### src/rtl/seg_msg_scanner.sv
// Multiplexed seven-segment scanner: walks the digits left to right with a
// blank tick between them and shows a window of a writable, optionally scrolling message.
module seg_msg_scanner #(
  parameter int NUM_DIGITS    = 4,
  parameter int CHAR_W        = 4,
  parameter int MSG_LEN       = 16,
  parameter int DIGIT_TICKS   = 4,
  parameter int SCROLL_FRAMES = 64,
  parameter int AW            = $clog2(MSG_LEN)
) (
  input  logic                  clk,
  input  logic                  reset,
  input  logic                  en,
  input  logic                  mode,
  input  logic                  wr_en,
  input  logic [AW-1:0]         wr_addr,
  input  logic [CHAR_W-1:0]     wr_data,
  output logic [NUM_DIGITS-1:0] anode,
  output logic [CHAR_W-1:0]     char,
  output logic                  frame_done
);

  localparam int TW = (DIGIT_TICKS > 1) ? $clog2(DIGIT_TICKS) : 1;
  localparam int DW = (NUM_DIGITS > 1) ? $clog2(NUM_DIGITS) : 1;
  localparam int FW = (SCROLL_FRAMES > 1) ? $clog2(SCROLL_FRAMES) : 1;

  localparam logic [TW-1:0] TICK_LAST  = TW'(DIGIT_TICKS - 1);
  localparam logic [DW-1:0] DIG_LEFT   = DW'(NUM_DIGITS - 1);
  localparam logic [FW-1:0] FRAME_LAST = FW'(SCROLL_FRAMES - 1);
  localparam logic [AW-1:0] BASE_LAST  = AW'(MSG_LEN - 1);
  localparam logic [AW:0]   LEN_X      = (AW+1)'(MSG_LEN);
  localparam logic [AW:0]   OFS_LEFT   = (AW+1)'(NUM_DIGITS - 1);

  logic [TW-1:0] tick_q, tick_d;
  logic [DW-1:0] dig_q, dig_d;
  logic [AW-1:0] base_q, base_d;
  logic [FW-1:0] frame_q, frame_d;
  logic [MSG_LEN-1:0][CHAR_W-1:0] buf_q;

  logic [NUM_DIGITS-1:0] anode_q, anode_d;
  logic [CHAR_W-1:0]     char_q, char_d;
  logic                  fd_q, fd_d;

  logic          slot_end, frame_end, in_range;
  logic [AW:0]   idx_sum;
  logic [AW-1:0] idx;

  always_comb begin
    slot_end  = (tick_q == TICK_LAST);
    frame_end = slot_end && (dig_q == '0);
    // Message index wraps with a single compare-subtract, so MSG_LEN need not be a power of two.
    idx_sum   = {1'b0, base_q} + (OFS_LEFT - (AW+1)'(dig_q));
    idx       = AW'((idx_sum >= LEN_X) ? (idx_sum - LEN_X) : idx_sum);
    in_range  = ({1'b0, wr_addr} < LEN_X);

    tick_d  = tick_q;
    dig_d   = dig_q;
    base_d  = base_q;
    frame_d = frame_q;
    anode_d = '1;
    char_d  = char_q;
    fd_d    = 1'b0;

    if (en) begin
      tick_d = slot_end ? '0 : tick_q + TW'(1);
      if (slot_end) begin
        dig_d = (dig_q == '0) ? DIG_LEFT : dig_q - DW'(1);
      end
      if (tick_q != '0) begin
        anode_d = ~(NUM_DIGITS'(1) << dig_q);
        char_d  = buf_q[idx];
      end
      fd_d = frame_end;
      // Scroll position only moves between frames so a frame never mixes two windows.
      if (frame_end) begin
        if (!mode) begin
          base_d  = '0;
          frame_d = '0;
        end else if (frame_q == FRAME_LAST) begin
          frame_d = '0;
          base_d  = (base_q == BASE_LAST) ? '0 : base_q + AW'(1);
        end else begin
          frame_d = frame_q + FW'(1);
        end
      end
    end
  end

  always_ff @(posedge clk) begin
    if (reset) begin
      tick_q  <= '0;
      dig_q   <= DIG_LEFT;
      base_q  <= '0;
      frame_q <= '0;
      buf_q   <= '0;
      anode_q <= '1;
      char_q  <= '0;
      fd_q    <= 1'b0;
    end else begin
      tick_q  <= tick_d;
      dig_q   <= dig_d;
      base_q  <= base_d;
      frame_q <= frame_d;
      anode_q <= anode_d;
      char_q  <= char_d;
      fd_q    <= fd_d;
      if (wr_en && in_range) begin
        buf_q[wr_addr] <= wr_data;
      end
    end
  end

  assign anode      = anode_q;
  assign char       = char_q;
  assign frame_done = fd_q;

endmodule

### config.mk
export PLATFORM = asap7
export DESIGN_NAME = seg_msg_scanner
export DESIGN_NICKNAME = d
export VERILOG_FILES = /design/src/rtl/seg_msg_scanner.sv
export SDC_FILE = /design/constraint.sdc
export NUM_CORES = 1
export LEC_CHECK = 0
export ABC_CLOCK_PERIOD_IN_PS = 727
export BUFFER_PORTS_ARGS = -buffer_cell BUFx3_ASAP7_75t_R
export CAP_MARGIN = 25
export CORE_MARGIN = 2
export CORE_UTILIZATION = 40
export CORNER = WC
export DETAILED_ROUTE_END_ITERATION = 7
export SLEW_MARGIN = 30
export SYNTH_ARGS = -nofsm -noshare
export SYNTH_HDL_FRONTEND = slang
export SYNTH_SLANG_ARGS = --single-unit
### constraint.sdc
# times in ps, capacitances in fF
create_clock -name clk -period 727 [get_ports clk]
set_clock_uncertainty 20 [all_clocks]
set_input_delay 0 -clock clk [delete_from_list [all_inputs] [get_ports clk]]
set_output_delay 0 -clock clk [all_outputs]
set_load 1 [all_outputs]
==> out/summary.txt, run 1 <==
Top FF cell, synth = DFFHQNx1
register area share after synthesis = 0.377
RSZ-0062 raised after global routing = no
Int Power = 152 uW
Clock power frac = 0.309
VDD IR max = 0.755 mV
Worst-Skew Late Latency = 93 ps
# DRC = 0
asr flop ratio synth = 0
Num CTS Buffers = 9
Antenna Nets Post-Route = 0
I/O Pins = 22
antenna cells = 0
Flop pwr share = 0.586
largest net degree at the start of global routing = 41
drt first-iter violations = 137
die area = 288 sq um
Die Height = 17.0 um
core area = 164 sq um
TritonRoute pass-1 iters = 4
PwrDens = 2950 nW/um^2
Placer Congestion = 0.575
mean routed wirelength per cell = 2.09 um
CTS tree = built
Root Driver = BUFx4
Critical Path RT = 798 ps
Final Slew Violations = 0
mapped cell area = 67.3 sq um
CP Launch Type = register
top cells by count, synth = NAND2x1, BUFx2, DFFHQNx1
outcome = finished clean
max cap viols = 0
CP arrival = 706 ps
vias in the first global route = 3975
measured slew at the worst slew-check pin = 192 ps
postcts setup bufs = 0
Worst-path clk slew = 36 ps
DR vias/cell = 7.15
Netlist cell types = 27
share of cells above drive strength 1 = 0.375
Final HPWL DP = 847 um
synthesis-to-finish area growth = 0.434%
critical path class = register to register
first-pass GRT wire length = 2000 um
TNS Setup = 0 ps
CTS sink cnt = 87
GRT overflow = 0
Cells after Synth = 544
final net count = 512
register bit total from synthesis = 87
Hold WC Path Type = input port to register
Synth top area share = 0.377
GRT Util Overall = 0.0545
crit-path max FO = 8
CTS Buffer Depth = 2
fmax = 1.57 GHz
yosys warns = 1
Combinational Power Share = 0.105
largest area contributor in the synthesized netlist = DFFHQNx1
H-tree lvl count = 3
Worst slew margin = 0.401
Net Sw Frac = 0.232
Tcrit/Tclk final = 0.874
routed wire length = 1240 um
IO buf count = 21
Initial Util = 0.411
via count = 4255
final hold vios = 0
final hold slack = 4.82 ps
Psw = 46.3 uW
crit path capture type = register
Cell Rows = 47
Mapped Avg Cell Area = 0.124 sq um
syn_nets = 558
# setup viols final = 0
count leader, synth = NAND2x1
final core utilization = 0.413
Pleak = 0.885 uW
synth top area cells = DFFHQNx1, NAND2x1, OA211x2
Tmin final = 636 ps
die width = 17.0 um
## sequential cells by signal, summed over array words and instances (netlist names)
| name | cells |
|---|---|
| buf_q | 64 |
| frame_q | 6 |
| anode | 4 |
| base_q | 4 |
| char | 4 |
| dig_q | 2 |
| tick_q | 2 |
| frame_done | 1 |
## timing repair
action                                 CTS  global route
resized for setup                        0             0
hold buffers                            22             0
endpoints found under the hold margin   86             0
## layout by cell type, fill, tap and decap left out, drive strengths merged
cell / n
NAND2: 123
DFFHQN: 87
OA211: 81
BUF: 59
INV: 43
OR4: 16
OR3: 15
OA21: 11
AND2: 9
AO21: 9
AO33: 9
AND3: 6
XNOR2: 6
NOR2: 5
AOI21: 5
XOR2: 4
OA31: 4
OAI21: 2
OR2: 2
AOI211: 2
OR5: 1
NAND3: 1
FA: 1
## final timing paths
path	cells past startpoint	to	from	slack (ps)
max	7	char[2]$_SDFFE_PP0P_	base_q[0]$_SDFFE_PP0P_	91
min	4	buf_q[61]$_SDFFE_PP0P_	wr_addr[3]	5
max reg2reg	7	char[2]$_SDFFE_PP0P_	base_q[0]$_SDFFE_PP0P_	91
min reg2reg	2	tick_q[0]$_SDFFE_PP0P_	tick_q[0]$_SDFFE_PP0P_	90
## metrics by stage
stage | cells | power, uW | setup WS [ps] | instance area, sq um
after floorplan | 544 | 139 | 159 | 67.3
after global routing | 595 | 205 | 69.1 | 67.6
final | 595 | 200 | 91.3 | 67.6
after global placement | 559 | 141 | 118 | 64.5
after CTS | 595 | 201 | 94.3 | 67.6
after detailed placement | 559 | 141 | 102 | 64.5
## layer usage
| layer | routed length [um] | share of wire | up-vias | track usage |
|---|---|---|---|---|
| M1 | - | - | 1688 | - |
| M2 | 502 | 0.40 | 2338 | 0.126 |
| M3 | 601 | 0.48 | 194 | 0.104 |
| M4 | 93 | 0.075 | 35 | 0.0151 |
| M5 | 45 | 0.036 | 0 | 0.0211 |
| M6 | 0 | 0 | 0 | 0 |
| M7 | 0 | 0 | - | 0 |
## power by group through the flow
stage,sequential (uW),clock (uW),combinational (uW)
2_1_floorplan,121,0,17.9
3_3_place_gp,121,0,19.6
3_5_place_dp,121,0,19.5
4_1_cts,117,62.8,21.0
5_1_grt,117,66.3,22.1
6_report,117,61.7,21.0
## layout make-up
class / instances / area, sq um
flip-flops and latches: 87 / 25.4
repair buffers: 45 / 3.63
well taps: 94 / 2.74
multi-input cells: 312 / 32.5
inverters: 43 / 1.90
fillers: 797 / 96.2
clock buffers: 14 / 1.50
## kinds of logic after synthesis
| kind of cell | synth area share |
|---|---|
| XOR/XNOR | 0.0238 |
| AND/OR/NAND/NOR | 0.237 |
| adder cells (fa/ha/maj) | 0.00303 |
| buffers and inverters | 0.141 |
| flip-flops | 0.377 |
| AO/OA/AOI/OAI | 0.219 |
## critical path, stage by stage, from the launching register on
cell and delay, ps:
DFFHQNx1 111, INVx1 58, AND2x2 48, FAx1 124, NOR2x1 89, OA211x2 82, OR4x1 61, OA21x2 39
Note: power is estimated with default switching activity, not from simulation.
==> run 2: changes to the inputs <==
- REMOVE_ABC_BUFFERS: unset -> 1
==> run 2 against run 1 <==
Maximum frequency down 0.51%; critical path depth unchanged; non-clock buffer count up 5; clock power up 2%; setup slack worse by 3.2 ps; register-to-register slack worse by 3 ps; combinational power up 2%; wire length up 4.0%; global-route usage up 0.081 points; count of clock-buffer cells in the layout unchanged; critical path type unchanged; critical endpoint is now char[1]$_SDFFE_PP0P_; largest cell class unchanged; largest power group unchanged.
==> out/summary.txt, run 2 (same netlist as run 1, synthesis figures left out) <==
Largest regs = buf_q (64), frame_q (6)
design area = 68.1 sq um (+0.80%)
dpl cells = 562 (+0.54%)
TritonRoute pass-1 iters = 4 (unchanged)
share of cells above drive strength 1 = 0.381 (+0.00617)
max cap viols = 0 (unchanged)
mean routed wirelength per cell = 2.15 um (+3.2%)
Root Driver = BUFx4
Int Power = 153 uW (+0.12%)
Final Slew Violations = 0 (unchanged)
CTS Buffer Depth = 2 (unchanged)
Tmin final = 639 ps (+3.23 ps)
slowest CP cell = FAx1
Buf+Inv Stages, Crit Path = 1 (unchanged)
Reg area = 25.4 sq um (unchanged)
area of the multi-input gates = 32.5 sq um (unchanged)
# DRC = 0 (unchanged)
measured slew at the worst slew-check pin = 199 ps (+6.89 ps)
Worst-path clk slew = 39 ps (+3 ps)
IO buf count = 21 (unchanged)
die area = 288 sq um (unchanged)
core area = 164 sq um (unchanged)
most common cell after layout, fill and taps aside = NAND2x1
CTS sink cnt = 87 (unchanged)
H-tree lvl count = 3 (unchanged)
Net Sw Frac = 0.238 (+0.00607)
GRT overflow = 0 (unchanged)
GRT Util Overall = 0.0553 (+0.000809)
RSZ-0062 raised after global routing = no
CP top delay family = simple AND/OR/NAND/NOR gates
Die Height = 17.0 um (unchanged)
CP arrival = 711 ps (+5 ps)
outcome = finished clean
routed wire length = 1290 um (+4.0%)
Initial Util = 0.411 (unchanged)
DR vias/cell = 7.16 (+0.15%)
I/O Pins = 22 (unchanged)
via count = 4297 (+0.99%)
Num CTS Buffers = 9 (unchanged)
PwrDens = 2960 nW/um^2 (+0.13%)
synthesis-to-finish area growth = 1.24%
final net count = 517 (+0.98%)
first-pass GRT wire length = 2030 um (+1.7%)
Combinational Power Share = 0.107 (+0.002)
Tcrit/Tclk final = 0.879 (+0.00445)
fmax = 1.57 GHz (-0.51%)
Worst-Skew Late Latency = 95 ps (+2 ps)
Final HPWL DP = 873 um (+3.1%)
postcts setup bufs = 0 (unchanged)
CTS Hold Bufs = 24 (+9.1%)
M3 wire len = 634 um (+5.5%)
Critical Path RT = 799 ps (+2 ps)
fillers = 824 (+3.4%)
crit path capture type = register
largest net degree at the start of global routing = 41 (unchanged)
final hold slack = 7.59 ps (+2.76 ps)
Largest register FFs = 64 (unchanged)
CP Launch Type = register
Resized Gates After CTS = 0 (unchanged)
Pleak = 0.899 uW (+1.7%)
slowest stage delay, CP = 126 ps (+2 ps)
count of non-filler cells in the finished layout = 600 (+0.84%)
Reg with most FFs = buf_q
Placer Congestion = 0.567 (-1.4%)
antenna cells = 0 (unchanged)
critical path, cell by cell = INVx1 -> AND2x2 -> FAx1 -> NOR2x1 -> OA211x2 -> OR4x1 -> OA21x2
Clock power frac = 0.313 (+0.004)
Psw = 48.0 uW (+3.6%)
Hold WC Path Type = input port to register
commonest non-fill, non-tap cells in the layout = NAND2x1, DFFHQNx1, OA211x2
Cell Area, Placed = 64.9 sq um (+0.61%)
Worst slew margin = 0.379 (-0.0215)
CTS tree = built
die width = 17.0 um (unchanged)
TNS Setup = 0 ps (unchanged)
vias in the first global route = 3946 (-0.73%)
Flop pwr share = 0.580 (-0.006)
# setup viols final = 0 (unchanged)
critical path class = register to register
final core utilization = 0.416 (+0.00329)
final hold vios = 0 (unchanged)
VDD IR max = 0.833 mV (+10%)
crit-path max FO = 8 (unchanged)
WL M2 = 539 um (+7.4%)
M4 WL = 94 um (+1.1%)
Antenna Nets Post-Route = 0 (unchanged)
drt first-iter violations = 170 (+24%)
Cell Rows = 47 (unchanged)
==> run 2: cell types whose count changed in the layout (fill, tap and decap cells not counted), sizes merged <==
cell,previous run,this run
BUF,59,64
==> run 2: cell type report <==
class	instances	share of cell area
Clock buffer	14	0.0220
Inverter	43	0.0278
Timing Repair Buffer	50	0.0612
Tap cell	94	0.0402
Multi-Input combinational cell	312	0.476
Sequential cell	87	0.372
==> run 2: power groups by stage <==
stage	registers, uW	clock network (uW)	logic (uW)
floorplan	121	0	13.3
detailed placement	121	0	19.9
global placement	121	0	19.7
finish	117	63.1	21.5
CTS	117	64.0	21.5
global route	117	67.3	22.7
==> run 2: worst min-delay path, cell delays in order <==
cell and delay, ps:
BUFx3 31, AND2x2 40, NAND2x1 22, OA211x2 51
==> run 2: final timing paths <==
path / from / endpoint / cells past startpoint / slack, ps
hold / removal: wr_addr[1] / buf_q[61]$_SDFFE_PP0P_ / 4 / 8
setup reg to reg: base_q[0]$_SDFFE_PP0P_ / char[1]$_SDFFE_PP0P_ / 7 / 88
setup / recovery: base_q[0]$_SDFFE_PP0P_ / char[1]$_SDFFE_PP0P_ / 7 / 88
hold reg to reg: frame_q[1]$_SDFFE_PP0P_ / frame_q[1]$_SDFFE_PP0P_ / 2 / 90
==> run 2: metal layers <==
metal	vias to the layer above	global-route usage	share of wire
M2	2407	0.126	0.42
M3	172	0.110	0.49
M6	0	0	0
M4	20	0.0193	0.073
M5	0	0.0127	0.018
M1	1698	-	-
M7	-	0	0
==> run 2: through the flow <==
stage | setup WS [ps] | power [uW]
2_1_floorplan | 159 | 134
3_3_place_gp | 123 | 141
3_5_place_dp | 97.0 | 141
4_1_cts | 91.5 | 202
5_1_grt | 62.6 | 207
6_report | 88.1 | 201
==> run 3: changes to the inputs <==
- GPL_TIMING_DRIVEN: unset -> 0
==> run 3 against run 2 <==
Final cell count grew 0.33%; design area grew 1.8%; largest cell class unchanged; highest routed layer unchanged; core utilization grew 0.75 points; critical path depth is the same; total power grew 8.2%; wire length shrank 7.0%; maximum frequency shrank 0.52%; critical endpoint is now char[0]$_SDFFE_PP0P_.
==> out/summary.txt, run 3 (same netlist as run 1, synthesis figures left out) <==
I/O Pins = 22 (unchanged)
Largest register FFs = 64 (unchanged)
vias in the first global route = 3921 (-0.63%)
CTS sink cnt = 87 (unchanged)
Placer Congestion = 0.542 (-4.4%)
Setup WS pre-CTS = 91.6 ps (-5.35 ps)
Tmin final = 642 ps (+3.35 ps)
Reg area = 25.4 sq um (unchanged)
GRT Util Overall = 0.0514 (-0.00393)
Tcrit/Tclk final = 0.883 (+0.00460)
CTS Hold Bufs = 24 (unchanged)
die width = 17.0 um (unchanged)
synthesis-to-finish area growth = 3.06%
Final Slew Violations = 0 (unchanged)
M4 WL = 90 um (-4.3%)
postcts setup bufs = 0 (unchanged)
outcome = finished clean
IO buf count = 21 (unchanged)
mean routed wirelength per cell = 2.00 um (-7.3%)
drt first-iter violations = 127 (-25%)
Initial Util = 0.411 (unchanged)
Largest regs = buf_q (64), frame_q (6)
M3 wire len = 576 um (-9.1%)
TNS Setup = 0 ps (unchanged)
measured slew at the worst slew-check pin = 194 ps (-4.88 ps)
crit path capture type = register
area of the multi-input gates = 32.5 sq um (unchanged)
first-pass GRT wire length = 1900 um (-6.4%)
Worst-path clk slew = 42 ps (+3 ps)
critical path class = register to register
PwrDens = 3140 nW/um^2 (+6.3%)
largest net degree at the start of global routing = 33 (-20%)
Final HPWL DP = 814 um (-6.8%)
Critical Path RT = 801 ps (about the same)
final hold slack = 4.28 ps (-3.31 ps)
die area = 288 sq um (unchanged)
GRT overflow = 0 (unchanged)
Final WS setup = 84.8 ps (-3.35 ps)
antenna cells = 0 (unchanged)
# DRC = 0 (unchanged)
Cell Rows = 47 (unchanged)
CP arrival = 716 ps (+5 ps)
final hold vios = 0 (unchanged)
CP Launch Type = register
WL M2 = 516 um (-4.3%)
fillers = 815 (-1.1%)
max cap viols = 0 (unchanged)
Pleak = 0.922 uW (+2.5%)
CTS Buffer Depth = 2 (unchanged)
fmax = 1.56 GHz (-0.52%)
CTS tree = built
commonest non-fill, non-tap cells in the layout = NAND2x1, DFFHQNx1, OA211x2
via count = 4281 (-0.37%)
Root Driver = BUFx4
core area = 164 sq um (unchanged)
Die Height = 17.0 um (unchanged)
Num CTS Buffers = 9 (unchanged)
crit-path max FO = 8 (unchanged)
H-tree lvl count = 3 (unchanged)
routed wire length = 1200 um (-7.0%)
top sig layer = M5
VDD IR max = 1.66 mV (+99%)
Antenna Nets Post-Route = 0 (unchanged)
DR vias/cell = 7.11 (-0.70%)
share of cells above drive strength 1 = 0.384 (+0.00244)
most common cell after layout, fill and taps aside = NAND2x1
# setup viols final = 0 (unchanged)
final net count = 517 (unchanged)
Worst slew margin = 0.395 (+0.0153)
RSZ-0062 raised after global routing = no
final core utilization = 0.423 (+0.00748)
Resized Gates After CTS = 0 (unchanged)
Pwr Total = 218 uW (+8.2%)
Reg with most FFs = buf_q
Hold WC Path Type = input port to register
TritonRoute pass-1 iters = 3 (-1)
Worst-Skew Late Latency = 97 ps (+2 ps)
## run 3: cell count changes in the layout (fill, tap and decap cells not counted)
cell          previous run  this run
BUFx10                   1         2
BUFx12f                  0         2
CKINVDCx5p33             0         1
INVx3                    0         3
INVx5                    0         1
BUFx24                   0         1
BUFx2                   28        24
INVx2                    1         0
BUFx4f                   2         0
## run 3: final timing paths
| check | from | to | slack, ps | cells after the start |
|---|---|---|---|---|
| setup / recovery | base_q[0]$_SDFFE_PP0P_ | char[0]$_SDFFE_PP0P_ | 85 | 7 |
| hold / removal | wr_addr[1] | buf_q[63]$_SDFFE_PP0P_ | 4 | 4 |
| setup reg to reg | base_q[0]$_SDFFE_PP0P_ | char[0]$_SDFFE_PP0P_ | 85 | 7 |
| hold reg to reg | tick_q[0]$_SDFFE_PP0P_ | tick_q[0]$_SDFFE_PP0P_ | 91 | 2 |
## run 3: final cells by class
type                    count  share of cell area
clock buffers              12              0.0254
clock inverters             4             0.00820
inverters                  43              0.0275
multi-input cells         312               0.468
flip-flops and latches     87               0.366
well taps                  94              0.0395
repair buffers             50              0.0656
## run 3: stage by stage
step	cell area, sq um	instances
6_report	69.4	602
5_1_grt	69.4	602
2_1_floorplan	59.7	442
3_5_place_dp	65.3	562
3_3_place_gp	64.3	557
4_1_cts	69.4	602
## run 3: layer usage
layer  global-route usage  up-vias
M1                      -     1700
M2                  0.118     2402
M3                  0.100      160
M4                 0.0224       19
M5                0.00892        0
M6                      0        0
M7                      0        -
## run 3: where the power goes
group	internal, uW	leakage [uW]	switching (uW)	total (uW)
Combinational	10.4	0.656	10.7	21.7
Sequential	114	0.227	1.81	116
Clock	39.7	0.0390	40.0	79.8
## run 3: worst max-delay path, cell delays in order, from the launching register on
cell      delay [ps]
DFFHQNx1         113
INVx1             59
AND2x2            49
FAx1             120
NOR2x1            88
OA211x2           83
OR4x1             65
OA21x2            40
